`src/rtl/fetch_unit_if.sv`:
```
// Fetch-unit signal bundle: instruction-memory side, hazard controls,
// and the values presented to the fetch/decode latch.
interface fetch_unit_if #(
  parameter int WORD_W = 32
);
  logic              ihit;
  logic [WORD_W-1:0] imemload;
  logic              stall;
  logic              redirect;
  logic [WORD_W-1:0] redirect_pc;
  logic              halt;
  logic              imemREN;
  logic [WORD_W-1:0] imemaddr;
  logic              fetch_valid;
  logic [WORD_W-1:0] fetch_instr;
  logic [WORD_W-1:0] pc;
  logic [WORD_W-1:0] pc4;
  logic [WORD_W-1:0] next_pc;

  modport master (
    input  ihit, imemload, stall,
    input  redirect, redirect_pc, halt,
    output imemREN, imemaddr, fetch_valid,
    output fetch_instr, pc, pc4, next_pc
  );

  modport slave (
    output ihit, imemload, stall,
    output redirect, redirect_pc, halt,
    input  imemREN, imemaddr, fetch_valid,
    input  fetch_instr, pc, pc4, next_pc
  );
endinterface

```
`src/rtl/fetch_unit.sv`:
```
// Instruction-fetch stage: owns the PC, holds the address across misses
// and defers redirects that land while a miss is outstanding.
module fetch_unit #(
  parameter int                WORD_W  = 32,
  parameter logic [WORD_W-1:0] PC_INIT = '0
) (
  input logic          CLK,
  input logic          nRST,
  fetch_unit_if.master fif
);
  typedef enum logic [1:0] {
    RUN,
    SQUASH,
    HALT
  } state_t;

  state_t            state, state_n;
  logic [WORD_W-1:0] pc_q, pc_n;
  logic [WORD_W-1:0] pend_q, pend_n;
  logic [WORD_W-1:0] pc4_w;
  logic              fv;

  assign pc4_w = pc_q + WORD_W'(4);

  always_ff @(posedge CLK or negedge nRST) begin
    if (!nRST) begin
      state  <= RUN;
      pc_q   <= PC_INIT;
      pend_q <= '0;
    end else begin
      state  <= state_n;
      pc_q   <= pc_n;
      pend_q <= pend_n;
    end
  end

  always_comb begin
    state_n = state;
    pc_n    = pc_q;
    pend_n  = pend_q;
    fv      = 1'b0;
    unique case (state)
      RUN: begin
        if (fif.halt) begin
          state_n = HALT;
        end else if (fif.redirect) begin
          if (fif.ihit) begin
            pc_n = fif.redirect_pc;
          end else begin
            pend_n  = fif.redirect_pc;
            state_n = SQUASH;
          end
        end else if (fif.ihit) begin
          fv = 1'b1;
          if (!fif.stall) pc_n = pc4_w;
        end
      end
      SQUASH: begin
        // the in-flight fetch is wrong-path; only its completion matters
        if (fif.halt) begin
          state_n = HALT;
        end else if (fif.redirect) begin
          pend_n = fif.redirect_pc;
          if (fif.ihit) begin
            pc_n    = fif.redirect_pc;
            state_n = RUN;
          end
        end else if (fif.ihit) begin
          pc_n    = pend_q;
          state_n = RUN;
        end
      end
      HALT: begin
        state_n = HALT;
      end
      default: begin
        state_n = RUN;
      end
    endcase
  end

  always_comb begin
    fif.next_pc = pc4_w;
    if (state != HALT && !fif.halt && fif.redirect) begin
      fif.next_pc = fif.redirect_pc;
    end else if (state == SQUASH) begin
      fif.next_pc = pend_q;
    end
  end

  assign fif.imemREN     = (state != HALT);
  assign fif.imemaddr    = pc_q;
  assign fif.fetch_valid = fv;
  assign fif.fetch_instr = fif.imemload;
  assign fif.pc          = pc_q;
  assign fif.pc4         = pc4_w;
endmodule

```
`src/flat_wrapper.sv`:
```
// flat-port wrapper written by rule: the top's interface ports become plain ports
module fetch_unit_flat 
#(
  parameter int                WORD_W  = 32,
  parameter logic [WORD_W-1:0] PC_INIT = '0
)
  (CLK, nRST, fif_ihit, fif_imemload, fif_stall, fif_redirect, fif_redirect_pc, fif_halt, fif_imemREN, fif_imemaddr, fif_fetch_valid, fif_fetch_instr, fif_pc, fif_pc4, fif_next_pc);
  fetch_unit_if #(.WORD_W(WORD_W)) fif_i ();
  input logic CLK;
  input logic nRST;
  input wire logic [$bits(fif_i.ihit)-1:0] fif_ihit;
  input wire logic [$bits(fif_i.imemload)-1:0] fif_imemload;
  input wire logic [$bits(fif_i.stall)-1:0] fif_stall;
  input wire logic [$bits(fif_i.redirect)-1:0] fif_redirect;
  input wire logic [$bits(fif_i.redirect_pc)-1:0] fif_redirect_pc;
  input wire logic [$bits(fif_i.halt)-1:0] fif_halt;
  output wire logic [$bits(fif_i.imemREN)-1:0] fif_imemREN;
  output wire logic [$bits(fif_i.imemaddr)-1:0] fif_imemaddr;
  output wire logic [$bits(fif_i.fetch_valid)-1:0] fif_fetch_valid;
  output wire logic [$bits(fif_i.fetch_instr)-1:0] fif_fetch_instr;
  output wire logic [$bits(fif_i.pc)-1:0] fif_pc;
  output wire logic [$bits(fif_i.pc4)-1:0] fif_pc4;
  output wire logic [$bits(fif_i.next_pc)-1:0] fif_next_pc;
  assign fif_i.ihit = fif_ihit;
  assign fif_i.imemload = fif_imemload;
  assign fif_i.stall = fif_stall;
  assign fif_i.redirect = fif_redirect;
  assign fif_i.redirect_pc = fif_redirect_pc;
  assign fif_i.halt = fif_halt;
  assign fif_imemREN = fif_i.imemREN;
  assign fif_imemaddr = fif_i.imemaddr;
  assign fif_fetch_valid = fif_i.fetch_valid;
  assign fif_fetch_instr = fif_i.fetch_instr;
  assign fif_pc = fif_i.pc;
  assign fif_pc4 = fif_i.pc4;
  assign fif_next_pc = fif_i.next_pc;
  fetch_unit #(.WORD_W(WORD_W), .PC_INIT(PC_INIT)) u_core (.CLK(CLK), .nRST(nRST), .fif(fif_i));
endmodule
```
`config.mk`:
```
export PLATFORM = asap7
export DESIGN_NAME = fetch_unit_flat
export DESIGN_NICKNAME = d
export VERILOG_FILES = /design/src/rtl/fetch_unit_if.sv /design/src/rtl/fetch_unit.sv /design/src/flat_wrapper.sv
export SDC_FILE = /design/constraint.sdc
export NUM_CORES = 1
export LEC_CHECK = 0
export ABC_AREA = 1
export BUFFER_PORTS_ARGS = -buffer_cell BUFx2_ASAP7_75t_R
export CAP_MARGIN = 20
export CORE_UTILIZATION = 35
export CORNER = TC
export DETAILED_ROUTE_END_ITERATION = 8
export GPL_TIMING_DRIVEN = 0
export PLACE_DENSITY = 0.64
export SYNTH_ARGS = -nofsm -noshare
export SYNTH_HDL_FRONTEND = slang
export SYNTH_SLANG_ARGS = --single-unit
export TNS_END_PERCENT = 50
```
`constraint.sdc`:
```
# times in ps, capacitances in fF
create_clock -name CLK -period 248 [get_ports CLK]
set_input_delay 24.8 -clock CLK [delete_from_list [all_inputs] [get_ports CLK]]
set_output_delay 24.8 -clock CLK [all_outputs]
set_load 1 [all_outputs]
```
* Word-level counts from Yosys, hierarchy flattened
Cells that the tools add are included. W data, S select, Z words.
Storage, ports and cells: flip-flop bits (word level) 66, input port bits 70
Cells by class: add/subtract/negate cells 1, equality and inequality tests 14, reduce and logical (&&, ||, !) cells 8, muxes and demuxes 27
Operators with widths (count):
- $mux W32 | 15
- $pmux W32 S2 | 2
- $add A32 B3 Y32 const B | 1
- $ne A3 B3 Y1 const B | 6
- $ne A2 B2 Y1 const B | 6
- $reduce_and A6 Y1 | 2
- $mux W2 | 5
- $pmux W2 S3 | 1
- $mux W1 | 4
- $reduce_and A3 Y1 | 1
- $eq A2 B1 Y1 const B | 1
- $eq A2 B2 Y1 const B | 1
- $logic_and A1 B1 Y1 | 2
- $logic_not A2 Y1 | 1
- $reduce_bool A2 Y1 | 1
- $logic_not A1 Y1 | 1

* Depth between registers and ports, before layout
Gate-level depths: netlist of the first run.
depth after elaboration 6, gate-level depth with buffers 11

* Worst setup path after synthesis of the first run
OpenSTA, ideal clock, no wires.
kind register to output, from reg u_core.pc_q[2] (netlist: u_core.fif.imemaddr[2]), to out fif_next_pc[21], setup slack -43.6 ps, path buffers 1, cell stages (with the launch flop) 11, arrival 266.8 ps, cells stage by stage DFFASRHQNx1 BUFx6f NOR2x2 NAND2x2 NOR2x2 NAND2x2 NOR2x1 NAND2x1 AOI21x1 OAI21x1 OAI21x1
On the way: longest elaborated chain between the ends 3
Ends and longest elaborated chain:
- start: declaration | RTL line fetch_unit.sv:18 | logic [WORD_W-1:0] pc_q, pc_n;
- start signal: assignment | RTL line fetch_unit.sv:32 | pc_q <= pc_n;
- $add A32 B3 Y32 | RTL line fetch_unit.sv:23 | assign pc4_w = pc_q + WORD_W'(4);
- $mux W32 | RTL line fetch_unit.sv:86 | end else if (state == SQUASH) begin
- $mux W32 | RTL line fetch_unit.sv:84 | if (state != HALT && !fif.halt && fif.redirect) begin
- end: declaration | RTL line flat_wrapper.sv:23 | output wire logic [$bits(fif_i.next_pc)-1:0] fif_next_pc;
Every way passes these cells.

* Final worst setup path of the first run
from reg u_core.pc_q[2] (netlist: u_core.fif.imemaddr[2]), to out fif_next_pc[17]
The elaborated chain is that of the path after synthesis.

==> flow_metrics.tcl, run 1 <==
set metrics [dict create \
    ios 232 \
    grt_max_degree 67 \
    status "finished, violations left" \
    fillCellCount 1400 \
    path_delay_family "simple AND/OR/NAND/NOR gates" \
    layout_min_cycle_time_ps 388 \
    drtPass1Iterations 4 \
    wl_mm 2.69 \
    syn_to_final_growth_pct 49.2 \
    cts_tree "built" \
    critPathMaxStageDelay_ps 69 \
    fin_crit_sh 1.56 \
    netlist_area_um2 84.4 \
    io_buffers 198 \
    grt_pass1_vias 7448 \
    critical_path.slowest_cell "DFFASRHQNx1" \
    fmax_ghz 2.58 \
    worstPathRequired_ps 223 \
    vias 8196 \
    rsz0062_at_grt "yes" \
    peakVddDrop_mv 7.77 \
    synth_top_area_share 0.296 \
    setup_ws_ps -140 \
    worstSetupEndpointType "output pin" \
    power.density_nw_per_um2 24200 \
    cts.sinks 66 \
    clkSlewWorstSetupHoldPaths_ps 23 \
    start_util 0.354 \
    synth_area_leaders "DFFASRHQNx1, NOR2x1, NAND2x1" \
    yosysSeqAreaShare 0.296 \
    via_per_inst 6.35 \
    final_common_cell "BUFx2" \
    drtIter0Drc 74 \
    layout-drive-gt1-share 0.535 \
    skew_ps 4.44 \
    htree_levels 3 \
    coreArea_um2 239 \
    grt_use_total 0.102 \
    finalSetupTns_ps -8642 \
    failed_checks "negative setup slack" \
    nets 1241 \
    critPathMaxFanout 4 \
    hold_viol 0 \
    ys_warn_count 1 \
    cts-root-buf "BUFx4" \
    max_cap_violations 0 \
    ys_ff_latch 66 \
    synth.distinct_cells 31 \
    dp_cells 1110 \
    maxSlewViolCount 0 \
    gp_congestion 0.586 \
    power_mw 3.05 \
    chipWidth_um 17.5 \
    cp.arrival_ps 363 \
    power_leakage_nw 108 \
    finalSetupViolCount 127 \
    syn_avg_cell_area_um2 0.115 \
    min_path_type "primary input to flip-flop" \
    path_buf_inv 2 \
    placed_area_um2 106 \
    fp-row-count 57 \
    cts_buffers 9 \
    fin_cells 1290 \
    cts_buffer_depth 2 \
    clk_latency_ps 64 \
    grt_pass1_wl_mm 3.83 \
    die_y_um 17.5 \
    cp-start-kind "flip-flop" \
    worstSetupPathType "flip-flop to output pin" \
    insertedDiodeCount 0 \
    drc_errors 0 \
    final_cell_mix "BUFx2, BUFx3, NOR2x1, NAND2x1, AO21x1" \
    synthCells 733 \
    hpwlAfterDp_mm 1.94 \
    grt-ovfl-total 0 \
    final_area_um2 126 \
    wire_per_inst_um 2.08 \
    relSlewSlack 0.793 \
    worst_slew_pin_slew_ps 66.4 \
    cp_cell_sequence "BUFx6f, NOR2x2, NAND2x2, NOR2x2, NAND2x2, XOR2x2, AO21x2, AO21x2, BUFx3" \
    fin_hold_ws_ps 2.44 \
    synth_largest_area_cell "DFFASRHQNx1" \
    final_antenna_net_count 0 \
    die_area_um2 307 \
]
## Yosys cell counts
cell and n:
AND2x2 32, OA211x2 1, BUFx6f 2, NAND2x1 89
AOI22x1 4, NOR2x1 112, XOR2x2 14, OA21x2 29
INVx2 1, NAND2x2 7, NOR2x2 4, BUFx4f 1
AO21x2 4, OR3x1 1, AO32x1 2, BUFx3 6
OR2x2 1, BUFx4 1, NOR3x1 3, AO22x1 2
BUFx10 1, AO21x1 69, AOI21x1 49, INVx1 82
DFFASRHQNx1 66, AND3x1 19, OA22x2 1, OAI21x1 27
NAND3x1 10, BUFx2 92, TIEHIx1 1
## per-layer routing
layer,wire (um),GRT usage,vias up
M1,-,-,3058
M2,948,0.221,4387
M3,1320,0.209,609
M4,310,0.0372,142
M5,108,0.0276,0
M6,0,0,0
M7,0,0,-
## registers in the layout, indices dropped and copies added, names as in the netlist
signal,count
u_core.state,2
u_core.pend_q,32
u_core.fif.imemaddr,32
## final cells by class
type / instances / area [um2] / area share
Buffer: 103 / 9.13 / 0.0725
Clock buffer: 15 / 1.69 / 0.0134
Clock inverter: 1 / 0.0729 / 0.000579
Inverter: 83 / 4.23 / 0.0336
Multi-Input combinational cell: 480 / 49.2 / 0.390
Sequential cell: 66 / 25.0 / 0.199
Tap cell: 114 / 3.32 / 0.0264
Tie cell: 66 / 2.89 / 0.0229
Timing Repair Buffer: 362 / 30.4 / 0.242
## final timing paths
path                                   startpoint                      end  slack (ps)  cells past startpoint
setup / recovery           u_core.fif.imemaddr[2]          fif_next_pc[17]        -140                      9
hold / removal                fif_redirect_pc[23]  u_core.fif.imemaddr[23]           2                      4
setup reg to reg           u_core.fif.imemaddr[2]  u_core.fif.imemaddr[31]         -84                     12
hold reg to reg            u_core.fif.imemaddr[7]   u_core.fif.imemaddr[7]          71                      1
max in group asynchronous                    nRST  u_core.fif.imemaddr[17]         201                      4
min in group asynchronous                    nRST  u_core.fif.imemaddr[15]          10                      4
## logic make-up (layout without fill, tap and decap cells)
| kind of cell | Yosys count | in the layout | share of synthesized area |
|---|---|---|---|
| compound gates | 188 | 188 | 0.232 |
| xor+xnor | 14 | 14 | 0.0266 |
| buf+inv | 186 | 564 | 0.137 |
| flops | 66 | 66 | 0.296 |
| other cells | 1 | 66 | 0.000518 |
| simple gates | 278 | 278 | 0.307 |
## through the flow
stage | worst slack (ps) | util
CTS | -144 | 0.513
floorplan | -39.0 | -
global route | -152 | 0.528
finish | -140 | 0.528
global placement | -82.8 | 0.443
detailed placement | -82.1 | 0.443
## where the power goes
group	switching [mW]	leakage (nW)	internal [mW]
Sequential	0.166	11.9	0.554
Clock	0.117	2.14	0.122
Combinational	0.938	94.0	1.15
Total	1.22	108	1.82
## worst min-delay path: stages
cell     delay (ps)
BUFx2            15
BUFx2            20
AOI21x1          12
AOI21x1          10
## timing repair
item                                    in CTS  in global routing
hold endpoints to repair                    52                 14
cloned                                       0                  2
resized for setup                          121                 46
setup buffers                               75                 22
endpoints found under the setup margin     131                143
hold buffers                                66                  5
pin swaps                                   52                 56
No activity file was read; power rests on OpenSTA's default activity.
==> inputs of run 2 (changes only) <==
Settings changed: CORE_ASPECT_RATIO set to 1.1, RECOVER_POWER set to 100.
==> flow_metrics.tcl, run 2 (same netlist as run 1, synthesis figures left out) <==
set metrics [dict create \
    fp-row-count 60 \
    cts_buffers 9 \
    cts-root-buf "BUFx4" \
    placed_area_um2 106 \
    relSlewSlack 0.608 \
    power.density_nw_per_um2 24400 \
    ios 232 \
    grt-ovfl-total 0 \
    failed_checks "negative setup slack" \
    chipWidth_um 16.8 \
    wire_per_inst_um 2.09 \
    fin_cells 1305 \
    die_area_um2 307 \
    hold_viol 0 \
    cp.arrival_ps 360 \
    via_per_inst 6.35 \
    cts_tree "built" \
    peakVddDrop_mv 5.95 \
    worst_slew_pin_slew_ps 125 \
    finalSetupTns_ps -7935 \
    drc_errors 0 \
    cts.sinks 66 \
    layout_min_cycle_time_ps 385 \
    grt_max_degree 67 \
    fin_crit_sh 1.55 \
    layout-drive-gt1-share 0.543 \
    drtPass1Iterations 4 \
    m4_usage 0.0313 \
    clkSlewWorstSetupHoldPaths_ps 25 \
    insertedDiodeCount 0 \
    final_area_um2 127 \
    setup_ws_ps -137 \
    max_cap_violations 0 \
    start_util 0.353 \
    hpwlAfterDp_mm 1.95 \
    grt_pass1_vias 7695 \
    cts_buffer_depth 2 \
    dp_cells 1116 \
    worstSetupEndpointType "output pin" \
    final_common_cell "BUFx2" \
    critPathMaxFanout 5 \
    grt_pass1_wl_mm 4.01 \
    final_antenna_net_count 0 \
    r2r_slack_ps -82 \
    worstPathRequired_ps 223 \
    htree_levels 3 \
    grt_most_used_layer "M2" \
    fmax_ghz 2.60 \
    coreArea_um2 239 \
    nets 1251 \
    fin_hold_ws_ps 2.93 \
    maxSlewViolCount 0 \
    finalSetupViolCount 127 \
    use_m2 0.229 \
    io_buffers 198 \
    post-route-util 0.532 \
    status "finished, violations left" \
    grt_util_m3 0.213 \
    drtIter0Drc 87 \
    power_leakage_nw 109 \
    min_path_type "primary input to flip-flop" \
    rsz0062_at_grt "yes" \
    skew_ps 4.40 \
    clk_latency_ps 65 \
    die_y_um 18.3 \
    gp_congestion 0.564 \
    worstSetupPathType "flip-flop to output pin" \
    wl_mm 2.73 \
    final_cell_mix "BUFx2, BUFx3, NOR2x1, NAND2x1, AO21x1" \
    syn_to_final_growth_pct 50.6 \
    grt_use_total 0.104 \
    vias 8283 \
    cp-start-kind "flip-flop" \
]
## run 2: cell types whose count changed in the layout (fill, tap and decap cells not counted), sizes merged
cell / before / now
BUF: 480 / 489
## run 2: per-layer routing
metal | vias to the layer above | wire, um
M7 | - | 0
M1 | 3075 | -
M2 | 4458 | 964
M3 | 603 | 1350
M5 | 0 | 118
M6 | 0 | 0
M4 | 147 | 294
## run 2: power breakdown
| group | switching, mW | leakage [nW] | internal [mW] |
|---|---|---|---|
| Sequential | 0.155 | 11.9 | 0.554 |
| Clock | 0.122 | 2.24 | 0.128 |
| Combinational | 0.965 | 95.0 | 1.18 |
| Total | 1.24 | 109 | 1.86 |
## run 2: timing repair
action	in CTS	in global routing
resized for setup	130	62
pin swaps	56	49
hold endpoints to repair	50	19
cloned	1	0
setup buffers	69	38
endpoints found under the setup margin	131	148
hold buffers	64	6
## run 2: cell type report
cell class,count,area (um2)
Tie cell,66,2.89
Fill cell,1416,112
Multi-Input combinational cell,480,49.8
Timing Repair Buffer,372,30.9
Clock buffer,14,1.72
Tap cell,120,3.50
Inverter,83,4.20
Buffer,103,9.10
Clock inverter,1,0.0729
Sequential cell,66,25.0
## run 2: metrics by stage
step                worst slack [ps]  power [mW]
finish                          -137        3.10
global placement               -78.6        2.41
detailed placement             -81.1        2.42
CTS                             -139        2.99
global route                    -148        3.22
floorplan                      -39.0        1.87
## run 2: path summary, 6_finish.rpt
path | from | end | depth (start not counted)
worst max-delay path | u_core.fif.imemaddr[21] | fif_next_pc[30] | 11
worst min-delay path | fif_redirect_pc[19] | u_core.fif.imemaddr[19] | 4
worst max register to register | u_core.fif.imemaddr[2] | u_core.fif.imemaddr[31] | 12
worst min register to register | u_core.pend_q[30] | u_core.pend_q[30] | 2
max in group asynchronous | nRST | u_core.fif.imemaddr[22] | 4
min in group asynchronous | nRST | u_core.fif.imemaddr[2] | 4
## run 2: critical path, cell delays in order (launching register included)
cell,delay (ps)
DFFASRHQNx1,56
BUFx2,35
NOR2x2,21
NAND2x2,23
NOR2x1,19
NAND2x1,26
NOR2x2,20
NAND2x1,20
AOI21x1,18
OAI21x1,19
OAI21x1,13
BUFx3,19
==> inputs of run 3 (changes only) <==
Settings changed: ABC_AREA 1 to unset, CTS_CLUSTER_SIZE set to 12, PLACE_DENSITY 0.64 to 0.65.
==> flow_metrics.tcl, run 3 <==
set metrics [dict create \
    via_per_inst 6.78 \
    htree_levels 3 \
    gp_congestion 0.586 \
    worstPathRequired_ps 223 \
    worstSetupEndpointType "output pin" \
    switching_share 0.357 \
    r2r-end "u_core.fif.imemaddr[23]" \
    syn_avg_cell_area_um2 0.124 \
    hold_depth 3 \
    relSlewSlack 0.600 \
    cp-start-kind "flip-flop" \
    wl_mm 2.59 \
    skew_ps 4.17 \
    synth_area_leaders "DFFASRHQNx1, BUFx2, NOR2x1" \
    cts_buffers 9 \
    critPathMaxStageDelay_ps 67 \
    final_area_um2 115 \
    path_delay_family "simple AND/OR/NAND/NOR gates" \
    min_path_type "primary input to flip-flop" \
    final_cell_mix "BUFx2, BUFx3, DFFASRHQNx1, TIEHIx1, NOR2x1" \
    die_y_um 17.4 \
    netlist_area_um2 75.5 \
    setup_ws_ps -165 \
    ys_ff_latch 66 \
    nets 1098 \
    fmax_ghz 2.42 \
    worstSetupPathType "flip-flop to output pin" \
    critical_path.slowest_cell "OR5x1" \
    power_leakage_nw 109 \
    grt_max_degree 67 \
    synthCells 609 \
    io_buffers 198 \
    dp_cells 984 \
    cp.arrival_ps 389 \
    chipWidth_um 16.0 \
    cts.sinks 66 \
    post-route-util 0.548 \
    layout-drive-gt1-share 0.594 \
    peakVddDrop_mv 5.38 \
    layout_min_cycle_time_ps 413 \
    synth_top_area_share 0.331 \
    synth_top_flop_cell "DFFASRHQNx1" \
    r2r_slack_ps -101 \
    clkSlewWorstSetupHoldPaths_ps 23 \
    path_buf_inv 2 \
    worstHoldStart "fif_ihit" \
    drtIter0Drc 150 \
    hpwlAfterDp_mm 1.85 \
    cts_buffer_depth 2 \
    synth.distinct_cells 35 \
    synth_largest_area_cell "DFFASRHQNx1" \
    yosysSeqAreaShare 0.331 \
    insertedDiodeCount 0 \
    max_cap_violations 0 \
    final_antenna_net_count 0 \
    grt_pass1_wl_mm 3.80 \
    p_clk_frac 0.104 \
    start_util 0.359 \
    finalSetupViolCount 126 \
    cts-root-buf "BUFx4" \
    status "finished, violations left" \
    grt-ovfl-total 0 \
    hold_viol 0 \
    yosysMostFrequentCell "BUFx2" \
    reg2reg_depth 8 \
    seqPwrFrac 0.269 \
    pre_cts_ws_ps -127 \
    grt_use_total 0.109 \
    clk_latency_ps 65 \
    worst_slew_pin_slew_ps 128 \
    maxSlewViolCount 0 \
    fillCellCount 1215 \
    syn_to_final_growth_pct 52.9 \
    fin_crit_sh 1.67 \
    grt_pass1_vias 7038 \
    final_common_cell "BUFx2" \
    finalSetupTns_ps -10152 \
    ys_warn_count 1 \
    min_to "u_core.fif.imemaddr[24]" \
    ios 232 \
    fin_cells 1145 \
    die_area_um2 279 \
    wire_per_inst_um 2.26 \
    fp-row-count 56 \
    drc_errors 0 \
    failed_checks "negative setup slack" \
    p_switching_uw 850 \
    vias 7758 \
    placed_area_um2 96.5 \
    internal-power_mw 1.53 \
    combPwrFrac 0.627 \
    coreArea_um2 211 \
    reg2reg_from "u_core.fif.imemaddr[6]" \
    yosys-top-cells-count "BUFx2, DFFASRHQNx1, NOR2x1" \
    rsz0062_at_grt "yes" \
    critPathMaxFanout 6 \
    cts_tree "built" \
    drtPass1Iterations 4 \
    cp_cell_sequence "OR5x1, OR3x1, BUFx6f, OR4x2, AO221x1, OA21x2, BUFx3" \
    async_reset_ff_frac 1.00 \
    power.density_nw_per_um2 20600 \
]
run 3: final cells by class:
| class | count | area [um2] | area share |
|---|---|---|---|
| clock inverters | 3 | 0.248 | 0.00215 |
| well taps | 112 | 3.27 | 0.0283 |
| flip-flops and latches | 66 | 25.0 | 0.217 |
| multi-input cells | 386 | 41.5 | 0.359 |
| repair buffers | 343 | 29.0 | 0.251 |
| inverters | 52 | 2.57 | 0.0222 |
| plain buffers | 104 | 9.36 | 0.0811 |
| tie cells | 66 | 2.89 | 0.0250 |
| clock buffers | 13 | 1.62 | 0.0140 |
run 3: cells by family after synthesis:
family                    count (synthesis)  synth area share
AOI/OAI and AO/OA                       178             0.276
xor gates and xnor gates                 13            0.0276
buffers and inverters                   156             0.132
DFF                                      66             0.331
other                                     1          0.000579
and+or+nand+nor                         195             0.233
run 3: worst min-delay path, delay by kind of cell:
family / cells / cell delay, ps
AND/OR/NAND/NOR: 1 / 31
buffers and inverters: 1 / 23
AO/OA/AOI/OAI: 1 / 11
run 3: metrics by stage:
| stage | power, mW | hold WS [ps] |
|---|---|---|
| detailed placement | 1.87 | 51.4 |
| global route | 2.47 | 7.63 |
| CTS | 2.32 | 0.0813 |
| floorplan | 1.44 | 3.64 |
| global placement | 1.87 | 51.3 |
| finish | 2.38 | 10.7 |
run 3: what timing repair did:
action	in CTS	in global routing
gates resized for setup	137	47
pin swaps	59	36
endpoints found under the hold margin	56	21
hold buffers	64	5
gates cloned	2	1
setup buffers	56	16
endpoints found under the setup margin	127	137
run 3: how the worst max path moves through the flow:
stage                                 from         endpoint  slack (ps)  cells after the start
floorplan           u_core.fif.imemaddr[2]  fif_next_pc[23]         -81                      6
global placement    u_core.fif.imemaddr[2]  fif_next_pc[23]        -126                      7
detailed placement  u_core.fif.imemaddr[2]  fif_next_pc[23]        -127                      7
CTS                 u_core.fif.imemaddr[2]  fif_next_pc[29]        -166                      7
global route        u_core.fif.imemaddr[6]  fif_next_pc[23]        -175                      7
finish              u_core.fif.imemaddr[6]  fif_next_pc[23]        -165                      7
run 3: layer usage:
| layer | vias to the layer above | global-route usage | wire [um] | share of wire |
|---|---|---|---|---|
| M6 | 0 | 0 | 0 | 0 |
| M1 | 2830 | - | - | - |
| M5 | 0 | 0.0367 | 125 | 0.048 |
| M3 | 645 | 0.218 | 1260 | 0.49 |
| M2 | 4135 | 0.245 | 915 | 0.35 |
| M7 | - | 0 | 0 | 0 |
| M4 | 148 | 0.0352 | 291 | 0.11 |
run 3: power groups by stage:
stage | clock (mW) | combinational [mW] | sequential, mW
3_3_place_gp | 0 | 1.20 | 0.672
2_1_floorplan | 0 | 0.790 | 0.648
6_report | 0.247 | 1.49 | 0.639
3_5_place_dp | 0 | 1.20 | 0.672
4_1_cts | 0.248 | 1.43 | 0.639
5_1_grt | 0.260 | 1.56 | 0.648
